**config.mk**
```make
export PLATFORM = ihp-sg13g2
export DESIGN_NAME = rw_write_stage
export DESIGN_NICKNAME = d
export VERILOG_FILES = /design/src/rtl/rw_write_stage.sv
export SDC_FILE = /design/constraint.sdc
export NUM_CORES = 2
export LEC_CHECK = 0
export ABC_AREA = 1
export ABC_CLOCK_PERIOD_IN_PS = 14050
export BUFFER_PORTS_ARGS = -buffer_cell sg13g2_buf_2
export CORE_ASPECT_RATIO = 1.25
export CORE_MARGIN = 20
export CORE_UTILIZATION = 48
export CTS_CLUSTER_SIZE = 8
export DETAILED_ROUTE_END_ITERATION = 8
export PLACE_DENSITY_LB_ADDON = 0.25
export SYNTH_ARGS = -nofsm -noshare
export SYNTH_HDL_FRONTEND = slang
export SYNTH_SLANG_ARGS = --single-unit
```
**constraint.sdc**
```tcl
create_clock -name clk -period 14.05 [get_ports clk]
set_clock_uncertainty 0.1 [all_clocks]
set_input_delay 0 -clock clk [delete_from_list [all_inputs] [get_ports clk]]
set_output_delay 0 -clock clk [all_outputs]
set_load 0.01 [all_outputs]
```
**src/rtl/rw_write_stage.sv**
```systemverilog
`default_nettype none
// ============================================================================
// Module      : rw_write_stage
// Description : Commit stage for the read-write task worker. Each retiring
//               task produces a lane-aligned line write, and either a child
//               task enqueue or a finish notification to the commit queue.
//               Undo-log restores write the saved object and always finish.
//               Three saturating statistics counters are readable over a
//               small config port.
// Revision    : 1.0 - initial release
// ============================================================================
module rw_write_stage #(
    parameter int RW_WIDTH      = 32,
    parameter int LINE_WIDTH    = 512,
    parameter int SLOT_WIDTH    = 8,
    parameter int TASK_WIDTH    = 128,
    parameter int OCC_WIDTH     = 8,
    parameter int FIN_LOG_DEPTH = 2
) (
    input  logic                    clk,
    input  logic                    rst,

    // retiring task from the worker
    input  logic                    task_in_valid,
    output logic                    task_in_ready,
    input  logic                    task_in_undo,
    input  logic [SLOT_WIDTH-1:0]   task_in_slot,
    input  logic [31:0]             task_in_locale,
    input  logic                    task_in_wr_en,
    input  logic [RW_WIDTH-1:0]     task_in_wdata,
    input  logic                    task_in_child_valid,
    input  logic [TASK_WIDTH-1:0]   task_in_child,
    input  logic [OCC_WIDTH-1:0]    task_out_fifo_occ,
    input  logic                    gvt_slot_valid,
    input  logic [SLOT_WIDTH-1:0]   gvt_slot,

    // data-array write port
    output logic                    wvalid,
    input  logic                    wready,
    output logic [31:0]             waddr,
    output logic [LINE_WIDTH-1:0]   wdata,
    output logic [LINE_WIDTH/8-1:0] wstrb,

    // child-task enqueue
    output logic                    task_out_valid,
    input  logic                    task_out_ready,
    output logic [TASK_WIDTH-1:0]   task_out,
    output logic [SLOT_WIDTH-1:0]   task_out_slot,

    output logic                    unlock_locale,

    // finish notification to the CQ
    output logic                    finish_valid,
    input  logic                    finish_ready,
    output logic [SLOT_WIDTH-1:0]   finish_slot,
    output logic                    finish_is_undo,

    // config / statistics port
    input  logic                    cfg_wvalid,
    input  logic [7:0]              cfg_waddr,
    input  logic [31:0]             cfg_wdata,
    input  logic                    cfg_arvalid,
    input  logic [7:0]              cfg_araddr,
    output logic                    cfg_rvalid,
    output logic [31:0]             cfg_rdata
);

    localparam int c_WORDS      = LINE_WIDTH / RW_WIDTH;
    localparam int c_LANE_BITS  = (c_WORDS > 1) ? $clog2(c_WORDS) : 1;
    localparam int c_LANE_BYTES = RW_WIDTH / 8;
    localparam int c_BYTE_SHIFT = $clog2(c_LANE_BYTES);
    localparam int c_STRB_W     = LINE_WIDTH / 8;
    localparam int c_FIN_DEPTH  = 1 << FIN_LOG_DEPTH;

    localparam logic [7:0] c_ADDR_BASE   = 8'h10;
    localparam logic [7:0] c_ADDR_THRESH = 8'h14;
    localparam logic [7:0] c_ADDR_CNT_WR = 8'h20;
    localparam logic [7:0] c_ADDR_CNT_UN = 8'h24;
    localparam logic [7:0] c_ADDR_CNT_ST = 8'h28;
    localparam logic [7:0] c_ADDR_CLEAR  = 8'h2C;

    // ------------------------------------------------------------------
    // State
    // ------------------------------------------------------------------
    logic [31:0]             r_base;
    logic [OCC_WIDTH-1:0]    r_thresh;

    logic                    r_wvalid;
    logic [31:0]             r_waddr;
    logic [LINE_WIDTH-1:0]   r_wdata;
    logic [c_STRB_W-1:0]     r_wstrb;

    logic                    r_tvalid;
    logic [TASK_WIDTH-1:0]   r_task;
    logic [SLOT_WIDTH-1:0]   r_task_slot;

    logic [SLOT_WIDTH:0]     r_fin_mem [c_FIN_DEPTH];
    logic [FIN_LOG_DEPTH:0]  r_fin_wptr;
    logic [FIN_LOG_DEPTH:0]  r_fin_rptr;

    logic [31:0]             r_cnt_wr;
    logic [31:0]             r_cnt_undo;
    logic [31:0]             r_cnt_stall;

    logic                    r_cfg_rvalid;
    logic [31:0]             r_cfg_rdata;

    // ------------------------------------------------------------------
    // Combinational
    // ------------------------------------------------------------------
    logic [31:0]             w_addr;
    logic [LINE_WIDTH-1:0]   w_line_data;
    logic [c_STRB_W-1:0]     w_line_strb;
    logic                    w_wr_free;
    logic                    w_out_free;
    logic                    w_fin_empty;
    logic                    w_fin_full;
    logic                    w_thresh_ok;
    logic                    w_can_accept;
    logic                    w_accept;
    logic                    w_do_write;
    logic                    w_do_child;
    logic                    w_do_push;
    logic                    w_do_pop;
    logic                    w_stall;
    logic                    w_clear;
    logic [31:0]             w_rdata;
    logic                    w_unused_cfg;

    assign w_unused_cfg = ^cfg_wdata[31:30];

    // Byte address wraps naturally at 32 bits.
    assign w_addr = r_base + (task_in_locale << c_BYTE_SHIFT);

    generate
        if (c_WORDS > 1) begin : g_multi_lane
            logic [c_LANE_BITS-1:0] w_lane;
            assign w_lane      = task_in_locale[c_LANE_BITS-1:0];
            assign w_line_data = {{(LINE_WIDTH-RW_WIDTH){1'b0}}, task_in_wdata}
                                 << (32'(w_lane) * RW_WIDTH);
            assign w_line_strb = {{(c_STRB_W-c_LANE_BYTES){1'b0}}, {c_LANE_BYTES{1'b1}}}
                                 << (32'(w_lane) * c_LANE_BYTES);
        end else begin : g_single_lane
            assign w_line_data = task_in_wdata;
            assign w_line_strb = '1;
        end
    endgenerate

    assign w_wr_free   = ~r_wvalid | wready;
    assign w_out_free  = ~r_tvalid | task_out_ready;
    assign w_fin_empty = (r_fin_wptr == r_fin_rptr);
    assign w_fin_full  = (r_fin_wptr[FIN_LOG_DEPTH] != r_fin_rptr[FIN_LOG_DEPTH]) &&
                         (r_fin_wptr[FIN_LOG_DEPTH-1:0] == r_fin_rptr[FIN_LOG_DEPTH-1:0]);

    // A task sitting on the GVT slot must never be blocked by the threshold,
    // otherwise the system could deadlock behind a full downstream FIFO.
    assign w_thresh_ok = (task_out_fifo_occ < r_thresh) ||
                         (gvt_slot_valid && (gvt_slot == task_in_slot));

    // Resource check for the three task kinds; a full finish FIFO blocks a
    // push even when it is being popped in the same cycle.
    always_comb begin
        w_can_accept = 1'b0;
        if (task_in_undo) begin
            w_can_accept = w_wr_free & ~w_fin_full;
        end else if (task_in_child_valid) begin
            w_can_accept = w_out_free & (~task_in_wr_en | w_wr_free) & w_thresh_ok;
        end else begin
            w_can_accept = ~w_fin_full & (~task_in_wr_en | w_wr_free);
        end
    end

    // Ready is held low during reset so no output toggles until release.
    assign task_in_ready = task_in_valid & ~rst & w_can_accept;
    assign w_accept      = task_in_valid & task_in_ready;
    assign unlock_locale = w_accept;

    assign w_do_write = w_accept & (task_in_undo | task_in_wr_en);
    assign w_do_child = w_accept & ~task_in_undo & task_in_child_valid;
    assign w_do_push  = w_accept & (task_in_undo | ~task_in_child_valid);
    assign w_do_pop   = ~w_fin_empty & finish_ready;
    assign w_stall    = task_in_valid & ~task_in_ready;
    assign w_clear    = cfg_wvalid & (cfg_waddr == c_ADDR_CLEAR) & cfg_wdata[0];

    // ------------------------------------------------------------------
    // Sequential
    // ------------------------------------------------------------------

    // Config registers: base address and child-enqueue threshold.
    always_ff @(posedge clk or posedge rst) begin
        if (rst) begin
            r_base   <= '0;
            r_thresh <= '1;
        end else if (cfg_wvalid) begin
            if (cfg_waddr == c_ADDR_BASE) begin
                r_base <= {cfg_wdata[29:0], 2'b00};
            end
            if (cfg_waddr == c_ADDR_THRESH) begin
                r_thresh <= cfg_wdata[OCC_WIDTH-1:0];
            end
        end
    end

    // Write register: loads on an accepted write, holds until wready.
    always_ff @(posedge clk or posedge rst) begin
        if (rst) begin
            r_wvalid <= 1'b0;
            r_waddr  <= '0;
            r_wdata  <= '0;
            r_wstrb  <= '0;
        end else if (w_do_write) begin
            r_wvalid <= 1'b1;
            r_waddr  <= w_addr;
            r_wdata  <= w_line_data;
            r_wstrb  <= w_line_strb;
        end else if (wready) begin
            r_wvalid <= 1'b0;
        end
    end

    // Output register for the child task, holds until task_out_ready.
    always_ff @(posedge clk or posedge rst) begin
        if (rst) begin
            r_tvalid    <= 1'b0;
            r_task      <= '0;
            r_task_slot <= '0;
        end else if (w_do_child) begin
            r_tvalid    <= 1'b1;
            r_task      <= task_in_child;
            r_task_slot <= task_in_slot;
        end else if (task_out_ready) begin
            r_tvalid    <= 1'b0;
        end
    end

    // Finish FIFO storage and pointers; entries are {slot, is_undo}.
    always_ff @(posedge clk or posedge rst) begin
        if (rst) begin
            r_fin_wptr <= '0;
            r_fin_rptr <= '0;
            for (int i = 0; i < c_FIN_DEPTH; i++) begin
                r_fin_mem[i] <= '0;
            end
        end else begin
            if (w_do_push) begin
                r_fin_mem[r_fin_wptr[FIN_LOG_DEPTH-1:0]] <= {task_in_slot, task_in_undo};
                r_fin_wptr <= r_fin_wptr + 1'b1;
            end
            if (w_do_pop) begin
                r_fin_rptr <= r_fin_rptr + 1'b1;
            end
        end
    end

    // Saturating statistics counters; a clear overrides any increment.
    always_ff @(posedge clk or posedge rst) begin
        if (rst) begin
            r_cnt_wr    <= '0;
            r_cnt_undo  <= '0;
            r_cnt_stall <= '0;
        end else if (w_clear) begin
            r_cnt_wr    <= '0;
            r_cnt_undo  <= '0;
            r_cnt_stall <= '0;
        end else begin
            if (w_do_write && (r_cnt_wr != '1)) begin
                r_cnt_wr <= r_cnt_wr + 32'd1;
            end
            if (w_accept && task_in_undo && (r_cnt_undo != '1)) begin
                r_cnt_undo <= r_cnt_undo + 32'd1;
            end
            if (w_stall && (r_cnt_stall != '1)) begin
                r_cnt_stall <= r_cnt_stall + 32'd1;
            end
        end
    end

    // Read-data select; unmapped addresses read as zero.
    always_comb begin
        w_rdata = '0;
        case (cfg_araddr)
            c_ADDR_CNT_WR: w_rdata = r_cnt_wr;
            c_ADDR_CNT_UN: w_rdata = r_cnt_undo;
            c_ADDR_CNT_ST: w_rdata = r_cnt_stall;
            default:       w_rdata = '0;
        endcase
    end

    // Read response is registered one cycle after the request.
    always_ff @(posedge clk or posedge rst) begin
        if (rst) begin
            r_cfg_rvalid <= 1'b0;
            r_cfg_rdata  <= '0;
        end else begin
            r_cfg_rvalid <= cfg_arvalid;
            if (cfg_arvalid) begin
                r_cfg_rdata <= w_rdata;
            end
        end
    end

    // ------------------------------------------------------------------
    // Outputs
    // ------------------------------------------------------------------
    assign wvalid         = r_wvalid;
    assign waddr          = r_waddr;
    assign wdata          = r_wdata;
    assign wstrb          = r_wstrb;
    assign task_out_valid = r_tvalid;
    assign task_out       = r_task;
    assign task_out_slot  = r_task_slot;
    assign finish_valid   = ~w_fin_empty;
    assign finish_slot    = r_fin_mem[r_fin_rptr[FIN_LOG_DEPTH-1:0]][SLOT_WIDTH:1];
    assign finish_is_undo = r_fin_mem[r_fin_rptr[FIN_LOG_DEPTH-1:0]][0];
    assign cfg_rvalid     = r_cfg_rvalid;
    assign cfg_rdata      = r_cfg_rdata;

endmodule
`default_nettype wire

```
==> impl_metrics.yaml <==
sta:
  maxSlewViolCount: 0
  hold_violations: 0
  tightestPinTransition_ps: 586
  min_period_ps: 4100
  maxSlewHeadroom_pct: 76.6
  rsz0062_at_grt: "false"
  setup_ws_ps: 9950
  drv_fanout: 1
  setup_viol: 0
  period_share_pct: 29.2
  max_freq_ghz: 0.244
  tns_ps: 0
logic_synthesis:
  synth_area_per_cell_um2: 18.7
  ys_top_cells_by_count: "dfrbpq_1 (905), nand2_1 (728), o21ai_1 (647)"
  synth_top_area_share_pct: 64.3
  synth_area_um2: 69000
  yosys_register_bits: 905
  synthCells: 3682
  ys_warn_count: 1
  synthXorXnorAreaFrac_pct: 0.800
  synth_top_flop_cell: "dfrbpq_1"
  muxShareOfSynthArea_pct: 4.16
  ys_seq_area_share_pct: 64.3
  synthTopCellsByArea: "dfrbpq_1 (64%), o21ai_1 (8.5%), nand2_1 (7.7%), mux2_1 (4.2%), buf_1 (2.7%)"
  yosysUniqueCellTypes: 39
  synth-compound-area-share_pct: 11.7
  synth_comb_area_leader: "simple AND/OR/NAND/NOR gates"
  yosys.area_share.simple_pct: 13.0
  synth_area_leader_cell: "dfrbpq_1"
  yosysMostFrequentCell: "dfrbpq_1"
global_route:
  antenna_found_initial: 1
  grt_overflow: 0
  grt_pass1_vias: 34200
  grt_max_degree: 17
  grt_use_total_pct: 15.2
  grt_pass1_wl_mm: 299
run_status:
  status: "complete, but fails checks"
  violations: "fanout limit"
floorplanning:
  fp.dieH_um: 464
  dieArea_um2: 176000
  rows: 111
  start_util_pct: 48.5
  n_tap_cell: 0
  num_io_pins: 1067
  core_um2: 142000
  fp.dieW_um: 379
setup_path:
  crit_slowest_cell: "nand2b_1"
  worstPathMaxFanout: 8
  worst_path_most_repeated_cell: "o21ai_1"
  required_ps: 14210
  end_kind: "flip-flop"
  r2r-end: "wdata[509]"
  path_cells: "nor2_1 -> a21o_1 -> o21ai_1 -> nand2_1 -> nand3_1 -> a21o_1 -> o21ai_1 -> o21ai_1 -> nand2_1 -> o21ai_1 -> nand2_1 -> nand4_1 -> nand2_1 -> and2_1 -> inv_2 -> nor2b_1 -> inv_1 -> nor2b_1 -> nand2b_1 -> buf_1 -> buf_1 -> buf_1 -> buf_1 -> o21ai_1"
  r2r_cells: 24
  worstSetupPathType: "reg2reg"
  cp_slowest_stage_delay_ps: 490
  rr_startpoint: "r_thresh[1]"
  critPathLaunchType: "flip-flop"
  crit_arrival_ps: 4260
  reg2reg_setup_slack_ps: 9950
placed_design:
  gp_congestion: 0.617
  io_buffers: 1060
  pre_cts_ws_ps: 9990
  dp.final_hpwl_mm: 161
hold_path:
  whs_path_depth: 3
  hold_start: "task_in_child[40]"
  hold_end: "task_out[40]"
  min_path_type: "in2reg"
detailed_routing:
  via_per_inst: 6.35
  via_count: 34700
  ant_nets: 0
  finalWirelength_mm: 216
  first_iter_violations: 2567
  first_pass_iters: 5
  drc: 0
  routedWlPerCell_um: 39.6
clocking:
  hold_buffers: 408
  path_clk_slew_ps: 20
  insertion_delay_ps: 400
  cts_buffers: 163
  tritoncts: "done"
  cts_resized: 0
  cts_setup_buffers: 0
  cts_sinks: 905
  clock-root-buffer: "buf_16"
  htreeDepth: 5
  cts.path.max_buffers: 4
final_layout:
  diodes: 0
  nNetsFinal: 5726
  layout-drive-gt1-share_pct: 24.2
  area_growth_pct: 36.4
pwr:
  p_per_area_nw_per_um2: 84.5
  p_leak_uw: 3.89
  irDropWorstVdd_uv: 3760
job:
  drv_cap: 0
-- kinds of logic (layout without fill, tap and decap cells) --
kind of cell           after synthesis  in the layout
other                                1              2
AO/OA/AOI/OAI                      872            872
buffers and inverters              580           2361
flip-flops                         905            905
multiplexers                       158            158
AND/OR/NAND/NOR                   1128           1128
XOR/XNOR                            38             38
-- placed cells by master (no fill, tap or decap), types with 7 or more instances in the layout --
master         count
a21oi_1          139
a22oi_1           74
and2_1             8
buf_1            456
buf_16           178
buf_2           1060
dfrbpq_1         905
dlygate4sd3_1    418
inv_1            240
inv_2              7
mux2_1           158
nand2_1          728
nand2_2           32
nand2b_1          19
nand3_1           55
nand4_1           13
nor2_1           120
nor2_2            19
nor2b_1           28
nor3_1            47
nor4_1            16
o21ai_1          647
or2_1             16
xnor2_1           15
xor2_1            23
-- area by class of cell --
type                    instances  area (um^2)
clock buffers                 178         8070
clock inverters                 1         5.44
fillers                      6242        48100
inverters                     248         1400
multi-input cells            2196        20500
flip-flops and latches        905        44300
tie cells                       2         14.5
repair buffers               1934        19800
-- worst max-delay path: cells and delay by family, from the launching register on --
family / cells / cell delay [ps]
flops: 1 / 190
buf+inv: 6 / 1050
compound gates: 7 / 780
simple gates: 11 / 1830
-- flip-flops by register name, summed over array words and instances (netlist names), 3 cells and up --
name           cells
r_base            30
r_thresh           8
task_out         128
wdata            512
cfg_rdata         32
r_fin_mem         36
wstrb             16
r_cnt_undo        32
r_fin_wptr         3
r_cnt_stall       32
r_fin_rptr         3
task_out_slot      8
r_cnt_wr          32
waddr             30
-- through the flow --
stage	hold WS (ps)	power (uW)	utilization, %	cell area [um^2]	std cells
2_1_floorplan	-67.8	4710	-	69000	3683
3_3_place_gp	0.827	5130	55.7	79200	4867
3_5_place_dp	0.880	5140	55.7	79200	4867
4_1_cts	0.543	7880	66.1	93900	5454
5_1_grt	-0.804	8130	66.2	94100	5464
6_report	85.6	7950	66.2	94100	5464
-- layer usage --
layer   track usage (%)  vias to the layer above  wire length (um)
Metal2             36.9                    17100            109000
Metal1                -                    16400                 -
Metal5           0.0620                        -               379
Metal3             24.3                     1219             96300
Metal4            0.943                       22             11000
-- how the worst max path moves through the flow --
stage                startpoint           end  cells after the start  slack [ps]
floorplan                   rst  cfg_rdata[0]                      1        6140
global placement    r_thresh[0]    wdata[132]                     23       10010
detailed placement  r_thresh[0]    wdata[137]                     23        9990
CTS                 r_thresh[0]    wdata[509]                     24        9910
global route        r_thresh[1]    wdata[509]                     24        9560
finish              r_thresh[1]    wdata[509]                     24        9950
-- power breakdown --
part           internal [uW]  switching [uW]
combinational            457             566
clock                   1840             852
sequential              4040             190
Note: power is estimated with default switching activity, not from simulation.
